File: config.mk
export PLATFORM = ihp-sg13g2
export DESIGN_NAME = pipelined_alu
export DESIGN_NICKNAME = d
export VERILOG_FILES = /design/src/rtl/alu_pkg.sv /design/src/rtl/alu_core.sv /design/src/rtl/pipelined_alu.sv
export SDC_FILE = /design/constraint.sdc
export NUM_CORES = 1
export LEC_CHECK = 0
export ABC_AREA = 1
export CAP_MARGIN = 20
export CORE_MARGIN = 24
export CORE_UTILIZATION = 45
export CTS_CLUSTER_SIZE = 8
export DETAILED_ROUTE_END_ITERATION = 10
export DONT_BUFFER_PORTS = 1
export SYNTH_ARGS = -nofsm -noshare
export SYNTH_HDL_FRONTEND = slang
export SYNTH_HIERARCHICAL = 1
export SYNTH_SLANG_ARGS = --single-unit
export TNS_END_PERCENT = 10
File: constraint.sdc
create_clock -name clk -period 5.5 [get_ports clk]
set_clock_uncertainty 0.15 [all_clocks]
set_input_delay 0.55 -clock clk [delete_from_list [all_inputs] [get_ports clk]]
set_output_delay 0.55 -clock clk [all_outputs]
set_load 0.005 [all_outputs]
File: src/rtl/alu_pkg.sv
// Shared definitions for the pipelined ALU: op codes, flag bit positions and flag vector width.
package alu_pkg;

  localparam logic [2:0] OP_ADD = 3'b000;
  localparam logic [2:0] OP_SUB = 3'b001;
  localparam logic [2:0] OP_AND = 3'b010;
  localparam logic [2:0] OP_OR  = 3'b011;
  localparam logic [2:0] OP_XOR = 3'b100;
  localparam logic [2:0] OP_SHL = 3'b101;
  localparam logic [2:0] OP_SHR = 3'b110;
  localparam logic [2:0] OP_CMP = 3'b111;

  // Flag vector layout is {carry, zero, gt, lt, eq}
  localparam int FLAG_EQ    = 0;
  localparam int FLAG_LT    = 1;
  localparam int FLAG_GT    = 2;
  localparam int FLAG_ZERO  = 3;
  localparam int FLAG_CARRY = 4;
  localparam int FLAGS_W    = 5;

endpackage

File: src/rtl/alu_core.sv
// Combinational operation and flag evaluation for the pipelined ALU.
// Define ALU_SATURATE_EN to clamp ADD/SUB results instead of wrapping.
module alu_core
  import alu_pkg::*;
#(
  parameter int WIDTH = 20
) (
  input  logic [WIDTH-1:0]   i_a,
  input  logic [WIDTH-1:0]   i_b,
  input  logic [2:0]         i_op,
  output logic [WIDTH-1:0]   o_result,
  output logic [FLAGS_W-1:0] o_flags
);

  localparam int SHAMT_W = $clog2(WIDTH);
  localparam logic [WIDTH:0] SHIFT_LIMIT = (WIDTH+1)'(WIDTH);

  logic [WIDTH:0]       w_sum;
  logic [WIDTH:0]       w_diff;
  logic                 w_shOver;
  logic [SHAMT_W-1:0]   w_shamt;
  logic [WIDTH-1:0]     w_res;
  logic                 w_carry;

  // Top bit of w_diff is the no-borrow indication (i_a >= i_b).
  assign w_sum    = {1'b0, i_a} + {1'b0, i_b};
  assign w_diff   = {1'b0, i_a} + {1'b0, ~i_b} + {{WIDTH{1'b0}}, 1'b1};
  assign w_shOver = ({1'b0, i_b} >= SHIFT_LIMIT);
  assign w_shamt  = i_b[SHAMT_W-1:0];

  always_comb begin
    w_res   = '0;
    w_carry = 1'b0;
    case (i_op)
      OP_ADD: begin
        w_res   = w_sum[WIDTH-1:0];
        w_carry = w_sum[WIDTH];
`ifdef ALU_SATURATE_EN
        if (w_sum[WIDTH]) w_res = '1;
`endif
      end
      OP_SUB: begin
        w_res   = w_diff[WIDTH-1:0];
        w_carry = w_diff[WIDTH];
`ifdef ALU_SATURATE_EN
        if (!w_diff[WIDTH]) w_res = '0;
`endif
      end
      OP_AND: w_res = i_a & i_b;
      OP_OR:  w_res = i_a | i_b;
      OP_XOR: w_res = i_a ^ i_b;
      OP_SHL: w_res = w_shOver ? '0 : (i_a << w_shamt);
      OP_SHR: w_res = w_shOver ? '0 : (i_a >> w_shamt);
      OP_CMP: w_carry = w_diff[WIDTH];
      default: w_res = '0;
    endcase
  end

  assign o_result             = w_res;
  assign o_flags[FLAG_EQ]     = (i_a == i_b);
  assign o_flags[FLAG_LT]     = (i_a < i_b);
  assign o_flags[FLAG_GT]     = (i_a > i_b);
  assign o_flags[FLAG_ZERO]   = (w_res == '0);
  assign o_flags[FLAG_CARRY]  = w_carry;

endmodule

File: src/rtl/pipelined_alu.sv
// Two-stage ready/valid ALU: stage 1 holds operands, stage 2 holds result and flags.
// Saturating ADD/SUB is selected by defining ALU_SATURATE_EN (see alu_core).
module pipelined_alu
  import alu_pkg::*;
#(
  parameter int WIDTH = 20
) (
  input  logic               clk,
  input  logic               rst_n,
  input  logic               in_valid,
  output logic               in_ready,
  input  logic [WIDTH-1:0]   in1,
  input  logic [WIDTH-1:0]   in2,
  input  logic [2:0]         op_code,
  output logic               out_valid,
  input  logic               out_ready,
  output logic [WIDTH-1:0]   result,
  output logic [FLAGS_W-1:0] flags
);

  logic               r_s1Valid;
  logic [WIDTH-1:0]   r_s1A;
  logic [WIDTH-1:0]   r_s1B;
  logic [2:0]         r_s1Op;
  logic               r_outValid;
  logic [WIDTH-1:0]   r_result;
  logic [FLAGS_W-1:0] r_flags;

  logic               w_s2Load;
  logic               w_s1Load;
  logic [WIDTH-1:0]   w_coreResult;
  logic [FLAGS_W-1:0] w_coreFlags;

  // Stage 2 frees up when empty or being drained this cycle; stage 1 follows it.
  assign w_s2Load = !r_outValid || out_ready;
  assign w_s1Load = !r_s1Valid || w_s2Load;
  assign in_ready = w_s1Load;

  always_ff @(posedge clk or negedge rst_n) begin
    if (!rst_n) begin
      r_s1Valid <= 1'b0;
      r_s1A     <= '0;
      r_s1B     <= '0;
      r_s1Op    <= '0;
    end else if (w_s1Load) begin
      r_s1Valid <= in_valid;
      if (in_valid) begin
        r_s1A  <= in1;
        r_s1B  <= in2;
        r_s1Op <= op_code;
      end
    end
  end

  alu_core #(.WIDTH(WIDTH)) u_core (
    .i_a      (r_s1A),
    .i_b      (r_s1B),
    .i_op     (r_s1Op),
    .o_result (w_coreResult),
    .o_flags  (w_coreFlags)
  );

  // Result and flags only move when a real beat enters stage 2.
  always_ff @(posedge clk or negedge rst_n) begin
    if (!rst_n) begin
      r_outValid <= 1'b0;
      r_result   <= '0;
      r_flags    <= '0;
    end else if (w_s2Load) begin
      r_outValid <= r_s1Valid;
      if (r_s1Valid) begin
        r_result <= w_coreResult;
        r_flags  <= w_coreFlags;
      end
    end
  end

  assign out_valid = r_outValid;
  assign result    = r_result;
  assign flags     = r_flags;

endmodule

# Word level (Yosys, flattened, before mapping)
# Cells that the tools add are included.
[totals]
ff_bits = 70
output_inout_bits = 27
inputBits = 47
elab_cells = 40
[op_classes]
n_lt_le_gt_ge = 3
eq_ne = 8
n_addsub = 3
shift = 2
muxes = 4
bitwise_logic = 4
reduce_logical = 9
[ops]
columns = ["op", "count"]
rows = [
  ["$pmux W20 S7", 1],
  ["$add A20 B20 Y21", 2],
  ["$mux W20", 2],
  ["$add A21 B1 Y21 const B", 1],
  ["$and A20 B20 Y20", 1],
  ["$eq A20 B20 Y1", 1],
  ["$ge A20 B5 Y1 const B", 1],
  ["$gt A20 B20 Y1", 1],
  ["$logic_not A20 Y1", 1],
  ["$lt A20 B20 Y1", 1],
  ["$not A20 Y20", 1],
  ["$or A20 B20 Y20", 1],
  ["$shl A20 B5 Y20", 1],
  ["$shr A20 B5 Y20", 1],
  ["$xor A20 B20 Y20", 1],
  ["$eq A3 B3 Y1 const B", 4],
  ["$eq A3 B2 Y1 const B", 2],
  ["$reduce_and A2 Y1", 2],
  ["$eq A3 B1 Y1 const B", 1],
  ["$logic_not A3 Y1", 1],
  ["$logic_not A1 Y1", 2],
  ["$logic_or A1 B1 Y1", 2],
  ["$pmux W1 S2", 1],
  ["$reduce_or A2 Y1", 1],
]

# Depth between registers and ports, before layout
# Gate-level depths: netlist of run 1.
[logic_depth]
depth_word = 5
ltp_mapped = 34

# Modules after synthesis
# Netlist of run 1, hierarchy kept.
[by_module_without_submodules]
columns = ["module", "instances", "cells_each", "area_per_inst_um2"]
rows = [
  ["alu_core", 1, 889, 7523.7],
  ["pipelined_alu", 1, 302, 5675.4],
]

# Worst setup path before layout of run 1
# Ideal clock, no wire load.
[synth_timing]
path_kind = "reg2reg"
from = "reg r_s1A[1]"
to = "reg r_flags[3] (netlist: flags[3])"
stages_incl_launch_ff = 24
arrival_time_ps = 2059
setup_slack_ps = 3163
required_time_ps = 5222
synth_period_minus_slack_ps = 2337
cell_sequence = "dfrbpq_1 -> buf_8 -> xnor2_1 -> o21ai_1 -> nand2_2 -> nand2_2 -> nand2_2 -> nand3_1 -> nand2_2 -> o21ai_1 -> nand3_1 -> nand2b_2 -> nand3_1 -> nand3_1 -> nand2_2 -> o21ai_1 -> xnor2_1 -> a21oi_1 -> nand2_2 -> nor3_2 -> nand3_1 -> nor2_1 -> inv_1 -> o21ai_1"
[synth_via]
elab_chain_len = 4
elab_cells_between_ends = 12
cone_classes = "add/sub (3); shift (2); mux (3); bitwise (3); reduce/logical (1)"
[synth_rtl]
columns = ["element", "line", "source"]
rows = [
  ["from (decl)", "pipelined_alu.sv:22", "logic [WIDTH-1:0] r_s1A;"],
  ["from (signal assigned)", "pipelined_alu.sv:48", "r_s1A <= in1;"],
  ["$add A20 B20 Y21 (tied with other cells)", "alu_core.sv:27", "assign w_diff = {1'b0, i_a} + {1'b0, ~i_b} + {{WIDTH{1'b0}}, 1'b1};"],
  ["$add A21 B1 Y21 (tied with other cells)", "alu_core.sv:27", ""],
  ["$pmux W20 S7 (*)", "alu_core.sv:34", "case (i_op)"],
  ["named net w_coreResult[16]", "pipelined_alu.sv:31", "logic [WIDTH-1:0] w_coreResult;"],
  ["$logic_not A20 Y1 (*)", "alu_core.sv:63", "assign o_flags[FLAG_ZERO] = (w_res == '0);"],
  ["named net w_coreFlags[3]", "pipelined_alu.sv:32", "logic [FLAGS_W-1:0] w_coreFlags;"],
  ["to (signal assigned)", "pipelined_alu.sv:73", "r_flags <= w_coreFlags;"],
  ["to (decl)", "pipelined_alu.sv:27", "logic [FLAGS_W-1:0] r_flags;"],
]
# Mark *: on every way through the listed nets, which the timed path passes. The rest lies on a longest branch.
# A chain may end at the register's enable or synchronous reset.

# Worst setup path in the final report of run 1
[layout_timing]
from = "reg r_s1B[1]"
to = "reg r_flags[3] (netlist: flags[3])"
[layout_via]
elab_chain_len = 5
elab_cells_between_ends = 14
cone_classes = "add/sub (3); order compare (1); shift (2); mux (3); bitwise (4); reduce/logical (1)"
[layout_rtl]
columns = ["element", "line", "source"]
rows = [
  ["from (decl)", "pipelined_alu.sv:23", "logic [WIDTH-1:0] r_s1B;"],
  ["from (signal assigned)", "pipelined_alu.sv:49", "r_s1B <= in2;"],
  ["$not A20 Y20", "alu_core.sv:27", ""],
  ["$add A20 B20 Y21", "alu_core.sv:27", ""],
  ["$add A21 B1 Y21", "alu_core.sv:27", ""],
  ["$pmux W20 S7 (*)", "alu_core.sv:34", ""],
  ["named net w_coreResult[16]", "pipelined_alu.sv:31", ""],
  ["$logic_not A20 Y1 (*)", "alu_core.sv:63", ""],
  ["named net w_coreFlags[3]", "pipelined_alu.sv:32", ""],
]
# Marks and branches as above.

==> results.yml, run 1 <==
outcome:
  status: "complete, but fails checks"
  violations: "fanout limit"
min_path:
  min_path_cells: 2
  hp-class: "flop to flop"
  whs_endpoint: "result[8]"
  hold_start: "result[8]"
pwr:
  leakage_uw: 0.964
  power_density_mw_per_mm2: 168
  vdd_drop_max_uv: 6660
  total_power_uw: 2300
global_route:
  global_route.overflow_total: 0
  antenna_found_initial: 0
  grt_util_all_layers: 0.0885
  grt_pass1_vias: 7664
  grt_use_metal3: 0.168
  grt_max_degree: 71
  gr-max-usage-layer: "Metal2"
  gr-usage-metal4: 0.00128
  gr-usage-metal2: 0.185
  grt_first_pass_wirelength_um: 48700
detailed_routing:
  drt_iter0_drc: 417
  vias: 7674
  drt_pass1_iterations: 5
  vias_per_cell: 6.29
  routedWlPerCell_um: 26.2
  drt_wl_total_um: 32000
  post-route-drc-count: 0
  antenna_left: 0
critical_path:
  crit_top_cell: "nand2_2"
  r2r_slack_ns: 2.49
  cp_slowest_stage_delay_ns: 0.19
  critPathLaunchType: "flop"
  slowest_stage: "dfrbpq_1"
  end_kind: "flop"
  cp.arrival_ns: 3.03
  r2r_cells: 25
  crit_type: "flop to flop"
  crit_required_ns: 5.52
  crit_fanout: 8
  rr_endpoint: "flags[3]"
  timing.rr.start: "r_s1B[1]"
place:
  hpwl_um: 26600
  dp_cells: 1194
  gp_congestion: 0.559
  portBuffers: 0
clocking:
  ctsHoldBuffers: 0
  clkSinkCount: 70
  clk_pin_slew_worst_paths_ns: 0.03
  cts_buffers: 17
  clk-insertion-delay-late_ns: 0.31
  cts_root_buffer: "buf_8"
  cts_tree: "done"
  cts_setup_buffers: 0
  cts_resized: 0
  cts_buffer_depth: 2
  htreeDepth: 4
sta:
  tightestPinTransition_ns: 0.688
  period_share: 0.548
  setup_viol: 0
  drv_fanout: 1
  fmax_mhz: 332
  fin_tns_setup_ns: 0
  rsz0062_at_grt: "false"
  finalHoldViolCount: 0
  fin_crit_ns: 3.01
  final_max_slew_viol_count: 0
  slew_headroom: 0.725
floorplan:
  start_util: 0.464
  core_sq_mm: 0.0284
  die_w_um: 219
  nWellTaps: 0
  dieArea_sq_mm: 0.0481
  io_pins: 74
  dieHeight_um: 219
  rows: 44
cells_and_area:
  fin_nets: 1260
  regArea_sq_mm: 0.00343
  layout_commonest_cell: "nand2_1"
  finalNonFillerCells: 1221
  n_antenna_cell: 0
  layout-drive-gt1-share: 0.129
  fillers: 1828
  mostFrequentLayoutCells: "253 x nand2_1, 151 x inv_1, 120 x nand2_2"
  area_growth_pct: 3.53
  multiInputGateArea_sq_mm: 0.00812
run:
  drv_cap: 0
synthesis:
  ys_seq_elements: 70
  synthCells: 1191
  synthTopCellsByArea: "dfrbpq_1 26%, nand2_1 14%, nand2_2 9.9%"
  avgSynthCellArea_sq_um: 11.1
  yosys_warnings: 4
  yosysTopAreaCellShare: 0.260
  syn_area_sq_mm: 0.0132
  synth_cell_types: 32
  yosysSeqAreaShare: 0.260
  synth_fp_nets: 1238
  yosysTopAreaCell: "dfrbpq_1"
per-layer routing:
metal / part of all wire / routed length [um] / vias to the layer above
Metal5: 0.00037 / 12 / -
Metal4: 0.043 / 1380 / 3
Metal3: 0.53 / 16800 / 240
Metal2: 0.43 / 13800 / 3495
Metal1: - / - / 3936
synthesized netlist by cell type (all sizes together):
library cell	number
a21o	13
a21oi	86
a221oi	15
a22oi	15
and2	11
buf	67
dfrbpq	70
inv	146
mux2	1
nand2	373
nand2b	18
nand3	113
nand3b	2
nand4	3
nor2	112
nor2b	12
nor3	16
nor4	7
o21ai	99
xnor2	11
xor2	1
layout make-up:
class	count	share of cell area
clock inverters	10	0.00398
clock buffers	17	0.0548
multi-input cells	908	0.594
repair buffers	70	0.0372
inverters	146	0.0588
flip-flops and latches	70	0.251
registers in the layout, summed over array words and instances, names as in the netlist:
register,count
out_valid,1
result,20
flags,5
r_s1Valid,1
r_s1B,20
r_s1A,20
r_s1Op,3
through the flow:
step | instance area [sq um] | utilization | hold WS [ns] | setup slack (ns)
after floorplan | 13200 | - | 0.114 | 3.16
after global placement | 12900 | 0.453 | 0.153 | 2.60
after detailed placement | 12900 | 0.453 | 0.156 | 2.60
after CTS | 13700 | 0.481 | 0.164 | 2.57
after global routing | 13700 | 0.481 | 0.145 | 2.15
final | 13700 | 0.481 | 0.151 | 2.49
worst max path at each step:
stage / to / depth (start not counted) / slack [ns] / from
final: flags[3] / 25 / 2.49 / r_s1B[1]
after global routing: flags[3] / 29 / 2.15 / r_s1B[0]
after CTS: flags[3] / 25 / 2.57 / r_s1B[1]
after detailed placement: flags[3] / 28 / 2.60 / r_s1B[1]
after global placement: flags[3] / 28 / 2.60 / r_s1B[0]
after floorplan: flags[3] / 23 / 3.16 / r_s1A[1]
logic make-up (layout without fill, tap and decap cells):
group                  Yosys count  in the layout  share of synthesized area
buffers and inverters          213            243                      0.125
XOR/XNOR                        12             12                     0.0132
flip-flops                      70             70                      0.260
multiplexers                     1              1                    0.00137
AND/OR/NAND/NOR                667            667                      0.431
AO/OA/AOI/OAI                  228            228                      0.170
where the power goes:
group	total [uW]	switching [uW]	internal, uW
logic	724	478	246
registers	940	95.9	844
clock network	634	193	441
total	2300	767	1530
worst max-delay path, delay by kind of cell, from the launching register on:
kind                      cells  cell delay [ns]
DFF                           1             0.19
buffers and inverters         4             0.58
xor gates and xnor gates      1             0.10
and+or+nand+nor              15             1.26
AOI/OAI and AO/OA             5             0.61
No activity file was read; power rests on OpenSTA's default activity.
==> inputs of run 2 (changes only) <==
==> constraint.sdc (replaced) <==
create_clock -name clk -period 2.6 [get_ports clk]
set_clock_uncertainty 0.15 [all_clocks]
set_input_delay 0.26 -clock clk [delete_from_list [all_inputs] [get_ports clk]]
set_output_delay 0.26 -clock clk [all_outputs]
set_load 0.005 [all_outputs]
==> results.yml, run 2 (same netlist as run 1, synthesis figures left out) <==
clocking:
  clkSinkCount: 70
  cts_root_buffer: "buf_8"
  cts_tree: "done"
  clk-insertion-delay-late_ns: 0.31
  htreeDepth: 4
  clk_pin_slew_worst_paths_ns: 0.03
  cts_buffers: 17
  cts_buffer_depth: 2
critical_path:
  slowest_stage: "dfrbpq_2"
  cp_slowest_stage_delay_ns: 0.20
  rr_endpoint: "flags[3]"
  end_kind: "flop"
  crit_required_ns: 2.62
  crit_type: "flop to flop"
  r2r_slack_ns: -0.06
  cp.arrival_ns: 2.68
  timing.rr.start: "r_s1B[1]"
  r2r_cells: 26
  crit_fanout: 5
  critPathLaunchType: "flop"
  crit_top_cell: "nand2_2"
detailed_routing:
  wl_metal3_um: 18800
  drt_iter0_drc: 734
  post-route-drc-count: 0
  routed.top_layer: "Metal5"
  antenna_left: 0
  routedWlPerCell_um: 26.3
  vias: 9111
  drt_pass1_iterations: 5
  wl_metal2_um: 18400
  drt_wl_total_um: 39800
  vias_per_cell: 6.02
  wl_metal4_um: 2450
sta:
  slew_headroom: 0.771
  finalHoldViolCount: 0
  setup_viol: 3
  fmax_mhz: 376
  setup_ws_ns: -0.0570
  drv_fanout: 2
  fin_crit_ns: 2.66
  rsz0062_at_grt: "true"
  final_max_slew_viol_count: 0
  fin_tns_setup_ns: -0.0668
  tightestPinTransition_ns: 0.575
  period_share: 1.02
pwr:
  leakage_uw: 0.821
  power_density_mw_per_mm2: 316
  vdd_drop_max_uv: 22200
floorplan:
  dieArea_sq_mm: 0.0481
  die_w_um: 219
  core_sq_mm: 0.0284
  io_pins: 74
  nWellTaps: 0
  rows: 44
  start_util: 0.464
  dieHeight_um: 219
cells_and_area:
  n_antenna_cell: 0
  layout_commonest_cell: "nand2_1"
  area_growth_pct: 28.2
  layout-drive-gt1-share: 0.137
  design_area_sq_mm: 0.0169
  fin_nets: 1553
  mostFrequentLayoutCells: "244 x nand2_1, 242 x buf_1, 151 x inv_1"
  fillers: 1641
global_route:
  antenna_found_initial: 0
  grt_util_all_layers: 0.107
  grt_max_degree: 46
  global_route.overflow_total: 0
  grt_first_pass_wirelength_um: 59200
  grt_pass1_vias: 8873
place:
  placed_area_sq_mm: 0.0144
  hpwl_um: 29400
  gp_congestion: 0.573
  post-place-ws_ns: -0.0589
  portBuffers: 0
outcome:
  violations: "fanout limit, setup timing"
  status: "complete, but fails checks"
min_path:
  hp-class: "input pin to async pin"
run:
  drv_cap: 0
[run 2: cell count changes in the layout (fill, tap and decap cells not counted), moves of 3 or more]
cell / delta
buf_1: +172
dlygate4sd3_1: +93
buf_2: +17
nand2_1: -9
nand2_2: +9
buf_8: +6
buf_4: +4
a21oi_1: -3
a21oi_2: +3
nor2_1: -3
nor2_2: +3
nor2b_1: -3
nor2b_2: +3
[run 2: power by group]
group / internal (uW) / switching [uW] / total [uW]
Combinational: 816 / 1240 / 2060
Clock: 932 / 424 / 1360
Sequential: 1780 / 156 / 1940
Total: 3530 / 1820 / 5360
[run 2: worst max-delay path by stage]
stage               startpoint        to  slack [ns]
floorplan             r_s1A[1]  flags[3]        0.26
global placement      r_s1B[0]  flags[3]       -0.06
detailed placement    r_s1B[0]  flags[3]       -0.06
CTS                   r_s1B[1]  flags[3]       0.001
global route          r_s1B[1]  flags[3]       -0.32
finish                r_s1B[1]  flags[3]       -0.06
[run 2: layer usage]
| layer | GRT usage | vias to the layer above |
|---|---|---|
| Metal4 | 0.00631 | 14 |
| Metal1 | - | 4525 |
| Metal5 | 0.000652 | - |
| Metal2 | 0.244 | 4188 |
| Metal3 | 0.185 | 384 |
[run 2: final cells by class]
type | count | area, sq um | share of cell area
clock inverters | 10 | 54.4 | 0.00322
repair buffers | 363 | 3670 | 0.217
multi-input cells | 908 | 8210 | 0.485
flip-flops and latches | 70 | 3430 | 0.203
clock buffers | 17 | 749 | 0.0443
inverters | 146 | 804 | 0.0475
[run 2: what timing repair did]
action / 4_1_cts / 5_1_grt
setup endpoints to repair: 1 / 10
pin swaps: 4 / 13
hold endpoints to repair: 70 / 4
gates resized for setup: 9 / 16
setup buffers: 1 / 7
hold buffers: 91 / 3
[run 2: per-stage QoR]
step / cells / hold slack [ns] / total power [uW] / util
5_1_grt: 1514 / 0.0331 / 5650 / 0.596
3_3_place_gp: 1381 / 0.153 / 3750 / 0.505
2_1_floorplan: 1191 / 0.114 / 3160 / -
6_report: 1514 / 0.0190 / 5360 / 0.596
4_1_cts: 1500 / 0.00163 / 5250 / 0.588
3_5_place_dp: 1381 / 0.155 / 3770 / 0.505
[run 2: critical path: cells and delay by family, from the launching register on]
kind | cells | cell delay (ns)
compound gates | 5 | 0.56
xor+xnor | 2 | 0.26
simple gates | 17 | 1.18
buf+inv | 2 | 0.16
flops | 1 | 0.20
